<file path="config.mk">
export PLATFORM = ihp-sg13g2
export DESIGN_NAME = control_multicycle
export DESIGN_NICKNAME = d
export VERILOG_FILES = /design/src/rtl/control_pkg.sv /design/src/rtl/control_outdec.sv /design/src/rtl/control_multicycle.sv
export SDC_FILE = /design/constraint.sdc
export NUM_CORES = 1
export LEC_CHECK = 0
export BUFFER_PORTS_ARGS = -buffer_cell sg13g2_buf_2
export CORE_MARGIN = 20
export CORE_UTILIZATION = 49
export CTS_BUF_LIST = sg13g2_buf_16
export DETAILED_ROUTE_END_ITERATION = 8
export MAX_ROUTING_LAYER = Metal4
export PLACE_DENSITY = 0.76
export SLEW_MARGIN = 10
export SYNTH_ARGS = -nofsm -noshare
export SYNTH_HDL_FRONTEND = slang
export SYNTH_SLANG_ARGS = --single-unit
</file>
<file path="constraint.sdc">
create_clock -name clk -period 2 [get_ports clk]
set_input_delay 0.3 -clock clk [delete_from_list [all_inputs] [get_ports clk]]
set_output_delay 0.3 -clock clk [all_outputs]
set_load 0.02 [all_outputs]
</file>
<file path="src/rtl/control_pkg.sv">
// Shared encodings for the multicycle MIPS main control unit.
package control_pkg;

    // FSM state codes; 13..15 are unused and fall back to FETCH.
    typedef enum logic [3:0] {
        S_FETCH   = 4'd0,
        S_DECODE  = 4'd1,
        S_MEMADR  = 4'd2,
        S_MEMRD   = 4'd3,
        S_MEMWB   = 4'd4,
        S_MEMWR   = 4'd5,
        S_EXEC    = 4'd6,
        S_RTYPEWB = 4'd7,
        S_BRANCH  = 4'd8,
        S_JUMP    = 4'd9,
        S_ADDIEX  = 4'd10,
        S_ADDIWB  = 4'd11,
        S_TRAP    = 4'd12
    } state_e;

    // Opcodes from IR[31:26].
    localparam logic [5:0] OP_RTYPE = 6'b000000;
    localparam logic [5:0] OP_LW    = 6'b100011;
    localparam logic [5:0] OP_SW    = 6'b101011;
    localparam logic [5:0] OP_BEQ   = 6'b000100;
    localparam logic [5:0] OP_BNE   = 6'b000101;
    localparam logic [5:0] OP_J     = 6'b000010;
    localparam logic [5:0] OP_ADDI  = 6'b001000;

    // ALU B-operand select.
    localparam logic [1:0] SRCB_REGB  = 2'b00;
    localparam logic [1:0] SRCB_FOUR  = 2'b01;
    localparam logic [1:0] SRCB_IMM   = 2'b10;
    localparam logic [1:0] SRCB_IMMSH = 2'b11;

    // ALU operation class.
    localparam logic [1:0] ALUOP_ADD   = 2'b00;
    localparam logic [1:0] ALUOP_SUB   = 2'b01;
    localparam logic [1:0] ALUOP_FUNCT = 2'b10;

    // Next-PC source.
    localparam logic [1:0] PCSRC_ALU    = 2'b00;
    localparam logic [1:0] PCSRC_ALUOUT = 2'b01;
    localparam logic [1:0] PCSRC_JUMP   = 2'b10;

    // Bit positions within the conditional PC-write enable vector.
    localparam int BRANCH_BEQ = 0;
    localparam int BRANCH_BNE = 1;

    // Everything the output decoder drives toward the datapath.
    typedef struct packed {
        logic       pcwrite;
        logic       irwrite;
        logic       memread;
        logic       memwrite;
        logic       regwrite;
        logic       iord;
        logic       alusrca;
        logic       regdst;
        logic       memtoreg;
        logic [1:0] alusrcb;
        logic [1:0] aluop;
        logic [1:0] pcsource;
        logic [1:0] branch;
        logic       retired;
        logic       trap;
    } ctrl_t;

endpackage

</file>
<file path="src/rtl/control_outdec.sv">
// Moore output decode: state (plus ready for the gated strobes) to datapath controls.
module control_outdec
    import control_pkg::*;
(
    input  state_e st,
    input  logic   branch_sel,   // opcode[0]: 0 = beq, 1 = bne
    input  logic   ready,
    input  logic   run,          // low while reset is held
    output ctrl_t  ctrl
);

    // Per-state strobes and selects; reset forces all strobes low but keeps FETCH selects.
    always_comb begin
        ctrl = '0;
        case (st)
            S_FETCH: begin
                ctrl.memread = 1'b1;
                ctrl.alusrcb = SRCB_FOUR;
                ctrl.irwrite = ready;
                ctrl.pcwrite = ready;
            end
            S_DECODE: ctrl.alusrcb = SRCB_IMMSH;
            S_MEMADR, S_ADDIEX: begin
                ctrl.alusrca = 1'b1;
                ctrl.alusrcb = SRCB_IMM;
            end
            S_MEMRD: begin
                ctrl.memread = 1'b1;
                ctrl.iord    = 1'b1;
            end
            S_MEMWR: begin
                ctrl.memwrite = 1'b1;
                ctrl.iord     = 1'b1;
                ctrl.retired  = ready;
            end
            S_MEMWB: begin
                ctrl.regwrite = 1'b1;
                ctrl.memtoreg = 1'b1;
                ctrl.retired  = 1'b1;
            end
            S_EXEC: begin
                ctrl.alusrca = 1'b1;
                ctrl.aluop   = ALUOP_FUNCT;
            end
            S_RTYPEWB: begin
                ctrl.regwrite = 1'b1;
                ctrl.regdst   = 1'b1;
                ctrl.retired  = 1'b1;
            end
            S_ADDIWB: begin
                ctrl.regwrite = 1'b1;
                ctrl.retired  = 1'b1;
            end
            S_BRANCH: begin
                ctrl.alusrca  = 1'b1;
                ctrl.aluop    = ALUOP_SUB;
                ctrl.pcsource = PCSRC_ALUOUT;
                ctrl.branch[branch_sel ? BRANCH_BNE : BRANCH_BEQ] = 1'b1;
                ctrl.retired  = 1'b1;
            end
            S_JUMP: begin
                ctrl.pcwrite  = 1'b1;
                ctrl.pcsource = PCSRC_JUMP;
                ctrl.retired  = 1'b1;
            end
            S_TRAP: ctrl.trap = 1'b1;
            default: ;
        endcase

        if (!run) begin
            ctrl.pcwrite  = 1'b0;
            ctrl.irwrite  = 1'b0;
            ctrl.memread  = 1'b0;
            ctrl.memwrite = 1'b0;
            ctrl.regwrite = 1'b0;
            ctrl.branch   = 2'b00;
            ctrl.retired  = 1'b0;
            ctrl.trap     = 1'b0;
        end
    end

endmodule

</file>
<file path="src/rtl/control_multicycle.sv">
// Multicycle MIPS main control: state register, next-state logic, retire counter.
module control_multicycle
    import control_pkg::*;
#(
    parameter bit MEM_HANDSHAKE = 1'b1,
    parameter bit TRAP_EN       = 1'b1,
    parameter int CNT_W         = 32
) (
    input  logic             clk,
    input  logic             reset_n,
    input  logic [5:0]       opcode,
    input  logic             mem_ready,
    output logic             pcwrite,
    output logic             irwrite,
    output logic             memread,
    output logic             memwrite,
    output logic             regwrite,
    output logic             iord,
    output logic             alusrca,
    output logic             regdst,
    output logic             memtoreg,
    output logic [1:0]       alusrcb,
    output logic [1:0]       aluop,
    output logic [1:0]       pcsource,
    output logic [1:0]       branch,
    output logic [3:0]       state,
    output logic             retired,
    output logic [CNT_W-1:0] instr_count,
    output logic             trap
);

    state_e           state_q, state_d;
    logic [CNT_W-1:0] count_q;
    logic             ready;
    ctrl_t            ctrl;

    // Without the handshake, memory is assumed to finish in one cycle.
    assign ready = MEM_HANDSHAKE ? mem_ready : 1'b1;

    // State register.
    always_ff @(posedge clk or negedge reset_n) begin
        if (!reset_n) state_q <= S_FETCH;
        else          state_q <= state_d;
    end

    // Next-state: memory states hold until ready, DECODE dispatches on opcode.
    always_comb begin
        state_d = state_q;
        case (state_q)
            S_FETCH:  if (ready) state_d = S_DECODE;
            S_DECODE: begin
                case (opcode)
                    OP_LW, OP_SW:   state_d = S_MEMADR;
                    OP_RTYPE:       state_d = S_EXEC;
                    OP_BEQ, OP_BNE: state_d = S_BRANCH;
                    OP_J:           state_d = S_JUMP;
                    OP_ADDI:        state_d = S_ADDIEX;
                    default:        state_d = TRAP_EN ? S_TRAP : S_FETCH;
                endcase
            end
            S_MEMADR:  state_d = (opcode == OP_LW) ? S_MEMRD : S_MEMWR;
            S_MEMRD:   if (ready) state_d = S_MEMWB;
            S_MEMWR:   if (ready) state_d = S_FETCH;
            S_EXEC:    state_d = S_RTYPEWB;
            S_ADDIEX:  state_d = S_ADDIWB;
            S_MEMWB, S_RTYPEWB, S_ADDIWB, S_BRANCH, S_JUMP: state_d = S_FETCH;
            S_TRAP:    state_d = S_TRAP;
            default:   state_d = S_FETCH;
        endcase
    end

    // Retired-instruction counter, wraps silently.
    always_ff @(posedge clk or negedge reset_n) begin
        if (!reset_n)          count_q <= '0;
        else if (ctrl.retired) count_q <= count_q + CNT_W'(1);
    end

    control_outdec u_outdec (
        .st        (state_q),
        .branch_sel(opcode[0]),
        .ready     (ready),
        .run       (reset_n),
        .ctrl      (ctrl)
    );

    assign pcwrite     = ctrl.pcwrite;
    assign irwrite     = ctrl.irwrite;
    assign memread     = ctrl.memread;
    assign memwrite    = ctrl.memwrite;
    assign regwrite    = ctrl.regwrite;
    assign iord        = ctrl.iord;
    assign alusrca     = ctrl.alusrca;
    assign regdst      = ctrl.regdst;
    assign memtoreg    = ctrl.memtoreg;
    assign alusrcb     = ctrl.alusrcb;
    assign aluop       = ctrl.aluop;
    assign pcsource    = ctrl.pcsource;
    assign branch      = ctrl.branch;
    assign retired     = ctrl.retired;
    assign trap        = ctrl.trap;
    assign state       = state_q;
    assign instr_count = count_q;

endmodule
</file>
### After elaboration in Yosys (flattened, before gate mapping)

Index checks and enable logic that the tools add are counted.

| word-level totals | value |
|---|---|
| bits in registers | 36 |
| bits in latches | 0 |
| bits in writable memories | 0 |
| memory bits (read-only) | 0 |
| bits of input ports | 9 |
| output and inout port bits | 55 |
| word-level logic and storage cells | 64 |
| memories | 0 |

| cells by class | value |
|---|---|
| $add $sub $neg | 1 |
| $mul | 0 |
| div/mod/pow operators | 0 |
| magnitude comparators | 2 |
| equality and inequality tests | 21 |
| shifts and indexed selects | 0 |
| muxes and demuxes | 26 |
| bitwise logic cells | 0 |
| reduce and logical (&&, ||, !) cells | 12 |

Operators with widths:

| kind | number |
|---|---|
| $add A32 B1 Y32 const B | 1 |
| $ge A32 B1 Y1 const B | 1 |
| $lt A32 B3 Y1 const B | 1 |
| $pmux W4 S8 | 1 |
| $eq A4 B4 Y1 const B | 5 |
| $pmux W4 S5 | 1 |
| $eq A4 B3 Y1 const B | 4 |
| $mux W4 | 4 |
| $eq A6 B3 Y1 const B | 2 |
| $eq A6 B6 Y1 const B | 2 |
| $mux W1 | 11 |
| $reduce_or A2 Y1 | 5 |
| $eq A4 B2 Y1 const B | 2 |
| $pmux W2 S2 | 2 |
| $eq A6 B2 Y1 const B | 1 |
| $eq A6 B4 Y1 const B | 1 |
| $logic_not A6 Y1 | 1 |
| $ne A2 B2 Y1 const B | 3 |
| $pmux W2 S3 | 1 |
| $mux W5 | 1 |
| $reduce_or A5 Y1 | 1 |
| $eq A4 B1 Y1 const B | 1 |
| $logic_not A4 Y1 | 1 |
| $pmux W1 S2 | 2 |
| other kinds (7) | 7 |

### Depth between registers and ports, before layout

Gate-level depths: netlist of the first run.

| logic depth | value |
|---|---|
| depth in word-level cells | 7 |
| gate-level depth with buffers | 6 |
| depth with buffers taken out | 5 |

### Hierarchy

A second synthesis of the first run with hierarchy kept.

| unflattened totals | value |
|---|---|
| cell total of the unflattened synthesis | 214 |
| area, all modules | 3684.9 um^2 |

Modules (own cells, without submodules):

| module | times used | cells each | area each (um^2) | sequential area each (um^2) |
|---|---|---|---|---|
| control_multicycle | 1 | 171 | 3229.5 | 1763.6 |
| control_outdec | 1 | 43 | 455.4 | 0.0 |

### Worst setup path before layout of the first run

OpenSTA, ideal clock, no wires.

| timing path | value |
|---|---|
| kind | register -> output |
| from | register state_q[2], in the netlist state[2] |
| to | output pcsource[0] |
| arrival time | 1012 ps |
| required time | 1700 ps |
| setup slack | 688 ps |
| stages on the path, launching flop included | 5 |
| path buffers | 3 |
| cell sequence | dfrbpq_1 > buf_1 > buf_1 > nor3_1 > buf_1 |

| on the way | value |
|---|---|
| longest elaborated chain between the ends | 2 |

RTL lines:

| what | RTL line | RTL |
|---|---|---|
| from (decl) | control_multicycle.sv:32 | `state_e state_q, state_d;` |
| from (signal assigned) | control_multicycle.sv:43 | `else state_q <= state_d;` |
| $eq A4 B4 Y1 | control_outdec.sv:15 | `case (st)` |
| $pmux W2 S2 * | control_outdec.sv:15 |  |
| to (decl) | control_multicycle.sv:24 | `output logic [1:0] pcsource,` |

Every way passes the cells marked *; elsewhere a longest branch is shown, timed or not.

### Final worst setup path of the first run

| timing path | value |
|---|---|
| from | register count_q[11], in the netlist instr_count[11] |
| to | register count_q[22], in the netlist instr_count[22] |

| on the way | value |
|---|---|
| longest elaborated chain between the ends | 1 |

RTL lines:

| what | RTL line | RTL |
|---|---|---|
| from (decl) | control_multicycle.sv:33 | `logic [CNT_W-1:0] count_q;` |
| from (signal assigned) | control_multicycle.sv:75 | `else if (ctrl.retired) count_q <= count_q + CNT_W'(1);` |
| $add A32 B1 Y32 | control_multicycle.sv:75 |  |

No other way between the ends.
A chain may end at the register's enable or synchronous reset.

==> results of run 1 <==
power groups by stage:
stage | logic, mW | registers (mW) | clock network, mW
after CTS | 0.520 | 1.12 | 0.910
final | 0.513 | 1.12 | 0.901
after global routing | 0.562 | 1.13 | 0.939
after global placement | 0.514 | 1.13 | 0
after detailed placement | 0.518 | 1.13 | 0
after floorplan | 0.291 | 1.15 | 0
registers in the layout (all words and copies together), names as in the netlist:
name and cells:
instr_count 32, state 4
per-layer routing:
| metal | vias up | routed length, um |
|---|---|---|
| Metal5 | - | 0 |
| Metal4 | 0 | 109 |
| Metal3 | 23 | 3220 |
| Metal2 | 808 | 4250 |
| Metal1 | 970 | - |
logic make-up (layout without fill, tap and decap cells):
| family | after synthesis | after routing | share of synthesized area [%] |
|---|---|---|---|
| AOI/OAI and AO/OA | 22 | 22 | 5.93 |
| buffers and inverters | 22 | 103 | 3.95 |
| and+or+nand+nor | 112 | 112 | 29.0 |
| DFF | 36 | 36 | 48.0 |
| xor gates and xnor gates | 33 | 33 | 13.1 |
how the worst max path moves through the flow:
stage                                             end  slack, ps  cells past startpoint
after floorplan                           pcsource[0]        690                      4
after global placement    instr_count[21]$_DFFE_PN0P_        490                      7
after detailed placement  instr_count[21]$_DFFE_PN0P_        410                      6
after CTS                 instr_count[22]$_DFFE_PN0P_        380                      6
after global routing      instr_count[22]$_DFFE_PN0P_        210                      6
final                     instr_count[22]$_DFFE_PN0P_        350                      6
synthesized netlist by cell type, types with 2 or more instances:
library cell	n	share of area (%)
xnor2_1	21	8.3
and2_1	4	0.99
nand2_1	17	3.4
dfrbpq_1	36	48
o21ai_1	7	1.7
a22oi_1	5	1.5
or2_1	2	0.49
nor4_1	4	1.2
xor2_1	12	4.7
nor2b_1	3	0.74
nor2_1	22	4.4
nor3_1	16	4.0
nor3_2	2	0.89
a21oi_1	8	2.0
and4_1	6	2.4
or4_1	2	0.79
and3_1	3	1.0
buf_1	7	1.4
nand3_1	16	4.0
nand4_1	8	2.4
inv_1	13	1.9
nand2b_1	3	0.74
area by class of cell:
type / instances / share of cell area, %
timing repair buffer: 77 / 14.3
inverter: 13 / 1.51
multi-input combinational: 167 / 37.5
clock buffer: 9 / 8.69
sequential: 36 / 37.5
clock inverter: 4 / 0.463
critical path, stage by stage, from the launching register on:
cell	delay (ps)
dfrbpq_1	220
nand3_1	210
nor4_2	210
nand4_1	360
buf_1	230
nor3_1	170
xnor2_1	120
==> metrics.txt, run 1 <==
outcome complete, no violations; reg2reg start instr_count[11]$_DFFE_PN0P_; Ant. Diodes 0; max-fanout violation count 0; Tot Pwr 2.53 mW; Cell Rows 22; clock latency on the worst-skew pair 160 ps; Final Setup Violations 0; peak supply drop 4060 uV; Seq/Total Area, Yosys 48.0%; RSZ-0062 raised after global routing no; DIE HEIGHT 127 um; Sequential Power Share 44.2%; Worst slew margin 85.2%; RR Endpoint instr_count[22]$_DFFE_PN0P_; antenna-violating nets left 0; Initial DRC Count 113; fin crit period 1650 ps; GR peak layer Metal2; GR Metal3 Demand/Resource 9.69%; DRC Markers 0; placed cell area 0.00427 sq mm; Total Neg Setup Slack 0 ps; Slew Limit Fails 0; max-cap violations 0; total routed wirelength 7.58 mm; commonest non-fill, non-tap cell in the layout buf_2; switching power 613 uW; YS warnings 1; Critical Path Source Type register; share of layout cells above drive strength 1 25.2%; pre-CTS setup slack 410 ps; R2R setup slack 350 ps; Worst Tran Pin Value 371 ps; Clk pin slew, worst setup/hold paths 20 ps; Metal2 usage in global routing 17.9%; Nets 313; Port-buffer cells 63; GPL Wtd Cong 0.676; Initial Util 51.4%; first-pass GRT wire length 11.9 mm; Yosys reg bits 36; Post-synth top flop dfrbpq_1; HP Start instr_count[31]$_DFFE_PN0P_; antenna violations before repair 0; crit path launch instr_count[11]$_DFFE_PN0P_; combinational group share of total power 20.3%; sink of the worst hold path instr_count[31]$_DFFE_PN0P_; Die X 127 um; num ports 64; placed cells 293; DIE AREA 0.0160 sq mm; hpwl dp 5.90 mm; core area 0.00715 sq mm; clock sinks 36; crit path DAT 1680 ps; Synthesized Nets 234; period utilisation layout 82.4%; count of final hold-check violations 0; Syn Area/Cell 16.3 sq um; worst-path fanout max 7; Vias 1801; vias in the first global route 1875; Worst Clk Skew 2.76 ps; Total GRT Usage 9.25%; register area 0.00176 sq mm; Mapped Area 0.00367 sq mm; Internal Pwr Total 1.92 mW; Setup Buffers After CTS 0; CP endpoint kind register; WHS 282 ps; post-route cell area 0.00470 sq mm; Leakage 186 nW; area delta synth->final 28.0%; PostCTS Resize Cnt 0; clock root buffer buf_16; hold-critical path depth 1; final core utilization 65.8%; commonest cells after routing, fill and taps aside 63 x buf_2, 36 x dfrbpq_1, 22 x nor2_1; H-tree depth 3; Vias/cell 5.89; Metal4 usage 0%; final-layout fill cell count 351; Setup CP Type reg -> reg; area taken by multi-input logic gates 0.00176 sq mm; Clock Tree Buf Depth 2; Max Clock Freq 606 MHz; worst r2r path cells 6; pwr/cell area 539 mW/mm^2; tap cells 0; Net Sw Frac 24.2%; CTS Buf Count 9; hold_buf cts 0; CTS tree built; Overflow after GRT 0; Clk pwr share 35.6%; Pre-antenna DRT Iters 4; largest net degree at the start of global routing 9; Mapped Cells 225; Setup WS post-layout 351 ps; worst hold path type reg -> reg; wire per inst 24.8 um; Layout Cells excl Fill 306; Critical Path RT 2030 ps; synth unique cells 30
Note: power is estimated with default switching activity, not from simulation.
==> inputs of run 2 (changes only) <==
- CORE_UTILIZATION: 49 -> 48
- PLACE_DENSITY: 0.76 -> 0.78
- clock period: 2 -> 1.38 ns (I/O delays scaled with it)
==> run 2 against run 1 <==
Compared with the run above:
- power grew 47%
- hold slack lost 21 ps
- global-route usage grew 0.13 points
- count of clock-buffer cells in the layout is the same
- core utilization grew 1.6 points
- critical path depth grew 1
- critical path type is now reg -> out
==> metrics.txt, run 2 (synthesis results as in run 1) <==
clock sinks 36; Leakage 179 nW; Metal3 routed WL 3.24 mm; area delta synth->final 32.5%; count of final hold-check violations 0; tap cells 0; vias in the first global route 1896; Final Setup Violations 0; antenna-violating nets left 0; crit path DAT 1090 ps; Clk pin slew, worst setup/hold paths 20 ps; H-tree depth 3; Slew Limit Fails 0; peak supply drop 5330 uV; num ports 64; Initial DRC Count 107; Total Neg Setup Slack 0 ps; Total GRT Usage 9.38%; total routed wirelength 7.71 mm; pwr/cell area 764 mW/mm^2; Nets 328; max-fanout violation count 0; clock latency on the worst-skew pair 160 ps; antenna violations before repair 0; pre-CTS setup slack -13.7 ps; Vias/cell 5.74; Initial Util 50.8%; Setup WS post-layout 82.7 ps; RSZ-0062 raised after global routing no; Critical Path Source Type register; worst-path fanout max 7; DIE HEIGHT 127 um; Vias 1843; DIE AREA 0.0162 sq mm; max-cap violations 0; hpwl dp 5.98 mm; worst hold path type in -> async; Worst Tran Pin Value 227 ps; CTS tree built; CTS Buf Count 9; Cell Rows 22; max reg flops 32; first-pass GRT wire length 12.1 mm; final core utilization 67.3%; Max Clock Freq 771 MHz; Pre-antenna DRT Iters 4; Worst Clk Skew 2.56 ps; Metal2 wire length 4.39 mm; Overflow after GRT 0; core area 0.00722 sq mm; commonest cells after routing, fill and taps aside 71 x buf_2, 36 x dfrbpq_1, 21 x xnor2_1; share of layout cells above drive strength 1 28.7%; GPL Wtd Cong 0.688; Worst slew margin 90.9%; Tot Pwr 3.72 mW; Clock Tree Buf Depth 2; Die X 127 um; clock root buffer buf_16; period utilisation layout 94.0%; fin crit period 1300 ps; wire per inst 24.0 um; routed wl Metal4 79 um; Critical Path RT 1170 ps; DRC Markers 0; Ant. Diodes 0; CP endpoint kind output port; commonest non-fill, non-tap cell in the layout buf_2; Port-buffer cells 63; largest net degree at the start of global routing 9; Setup CP Type reg -> out; outcome complete, no violations
[run 2: critical path: stages (launching register included)]
cell,delay [ps]
dfrbpq_1,180
buf_1,140
buf_2,150
nand2_1,100
nor2_1,130
a21oi_1,60
nor2_1,60
buf_2,110
[run 2: through the flow]
stage	hold slack (ps)	std cells	cell area [sq um]
after floorplan	304	225	3670
after global placement	270	307	4390
after detailed placement	281	307	4390
after CTS	260	321	4830
after global routing	257	321	4860
final	261	321	4860
[run 2: area by class of cell]
cell class	count	area (sq um)
inverter	13	70.8
clock buffer	9	408
fill	357	2360
sequential	36	1760
clock inverter	4	21.8
timing repair buffer	92	820
multi-input combinational	167	1780
[run 2: where the power goes]
part	internal, mW	switching [mW]
clock	0.954	0.361
sequential	1.54	0.0744
combinational	0.308	0.476
[run 2: path summary, 6_finish.rpt]
path                       depth (start not counted)                     endpoint  slack [ps]                         from
hold reg to reg                                    1  instr_count[31]$_DFFE_PN0P_         280  instr_count[31]$_DFFE_PN0P_
max in group asynchronous                          4  instr_count[17]$_DFFE_PN0P_         530                      reset_n
setup reg to reg                                   7  instr_count[20]$_DFFE_PN0P_         100   instr_count[7]$_DFFE_PN0P_
min in group clk                                   1  instr_count[31]$_DFFE_PN0P_         280  instr_count[31]$_DFFE_PN0P_
hold / removal                                     1         state[2]$_DFFE_PN0P_         260                      reset_n
setup / recovery                                   7                     regwrite          80         state[3]$_DFFE_PN0P_
[run 2: per-layer routing]
metal	vias to the layer above	share of wire, %	GRT usage, %
Metal5	-	0	-
Metal4	0	1.0	0
Metal3	24	42	9.71
Metal2	825	57	18.3
Metal1	994	-	-
[run 2: repair_timing]
action / in CTS / in global routing
hold buffers: 0 / 0
setup buffers: 1 / 0
resized for setup: 0 / 12
pin swaps: 1 / 3
endpoints found under the setup margin: 3 / 20
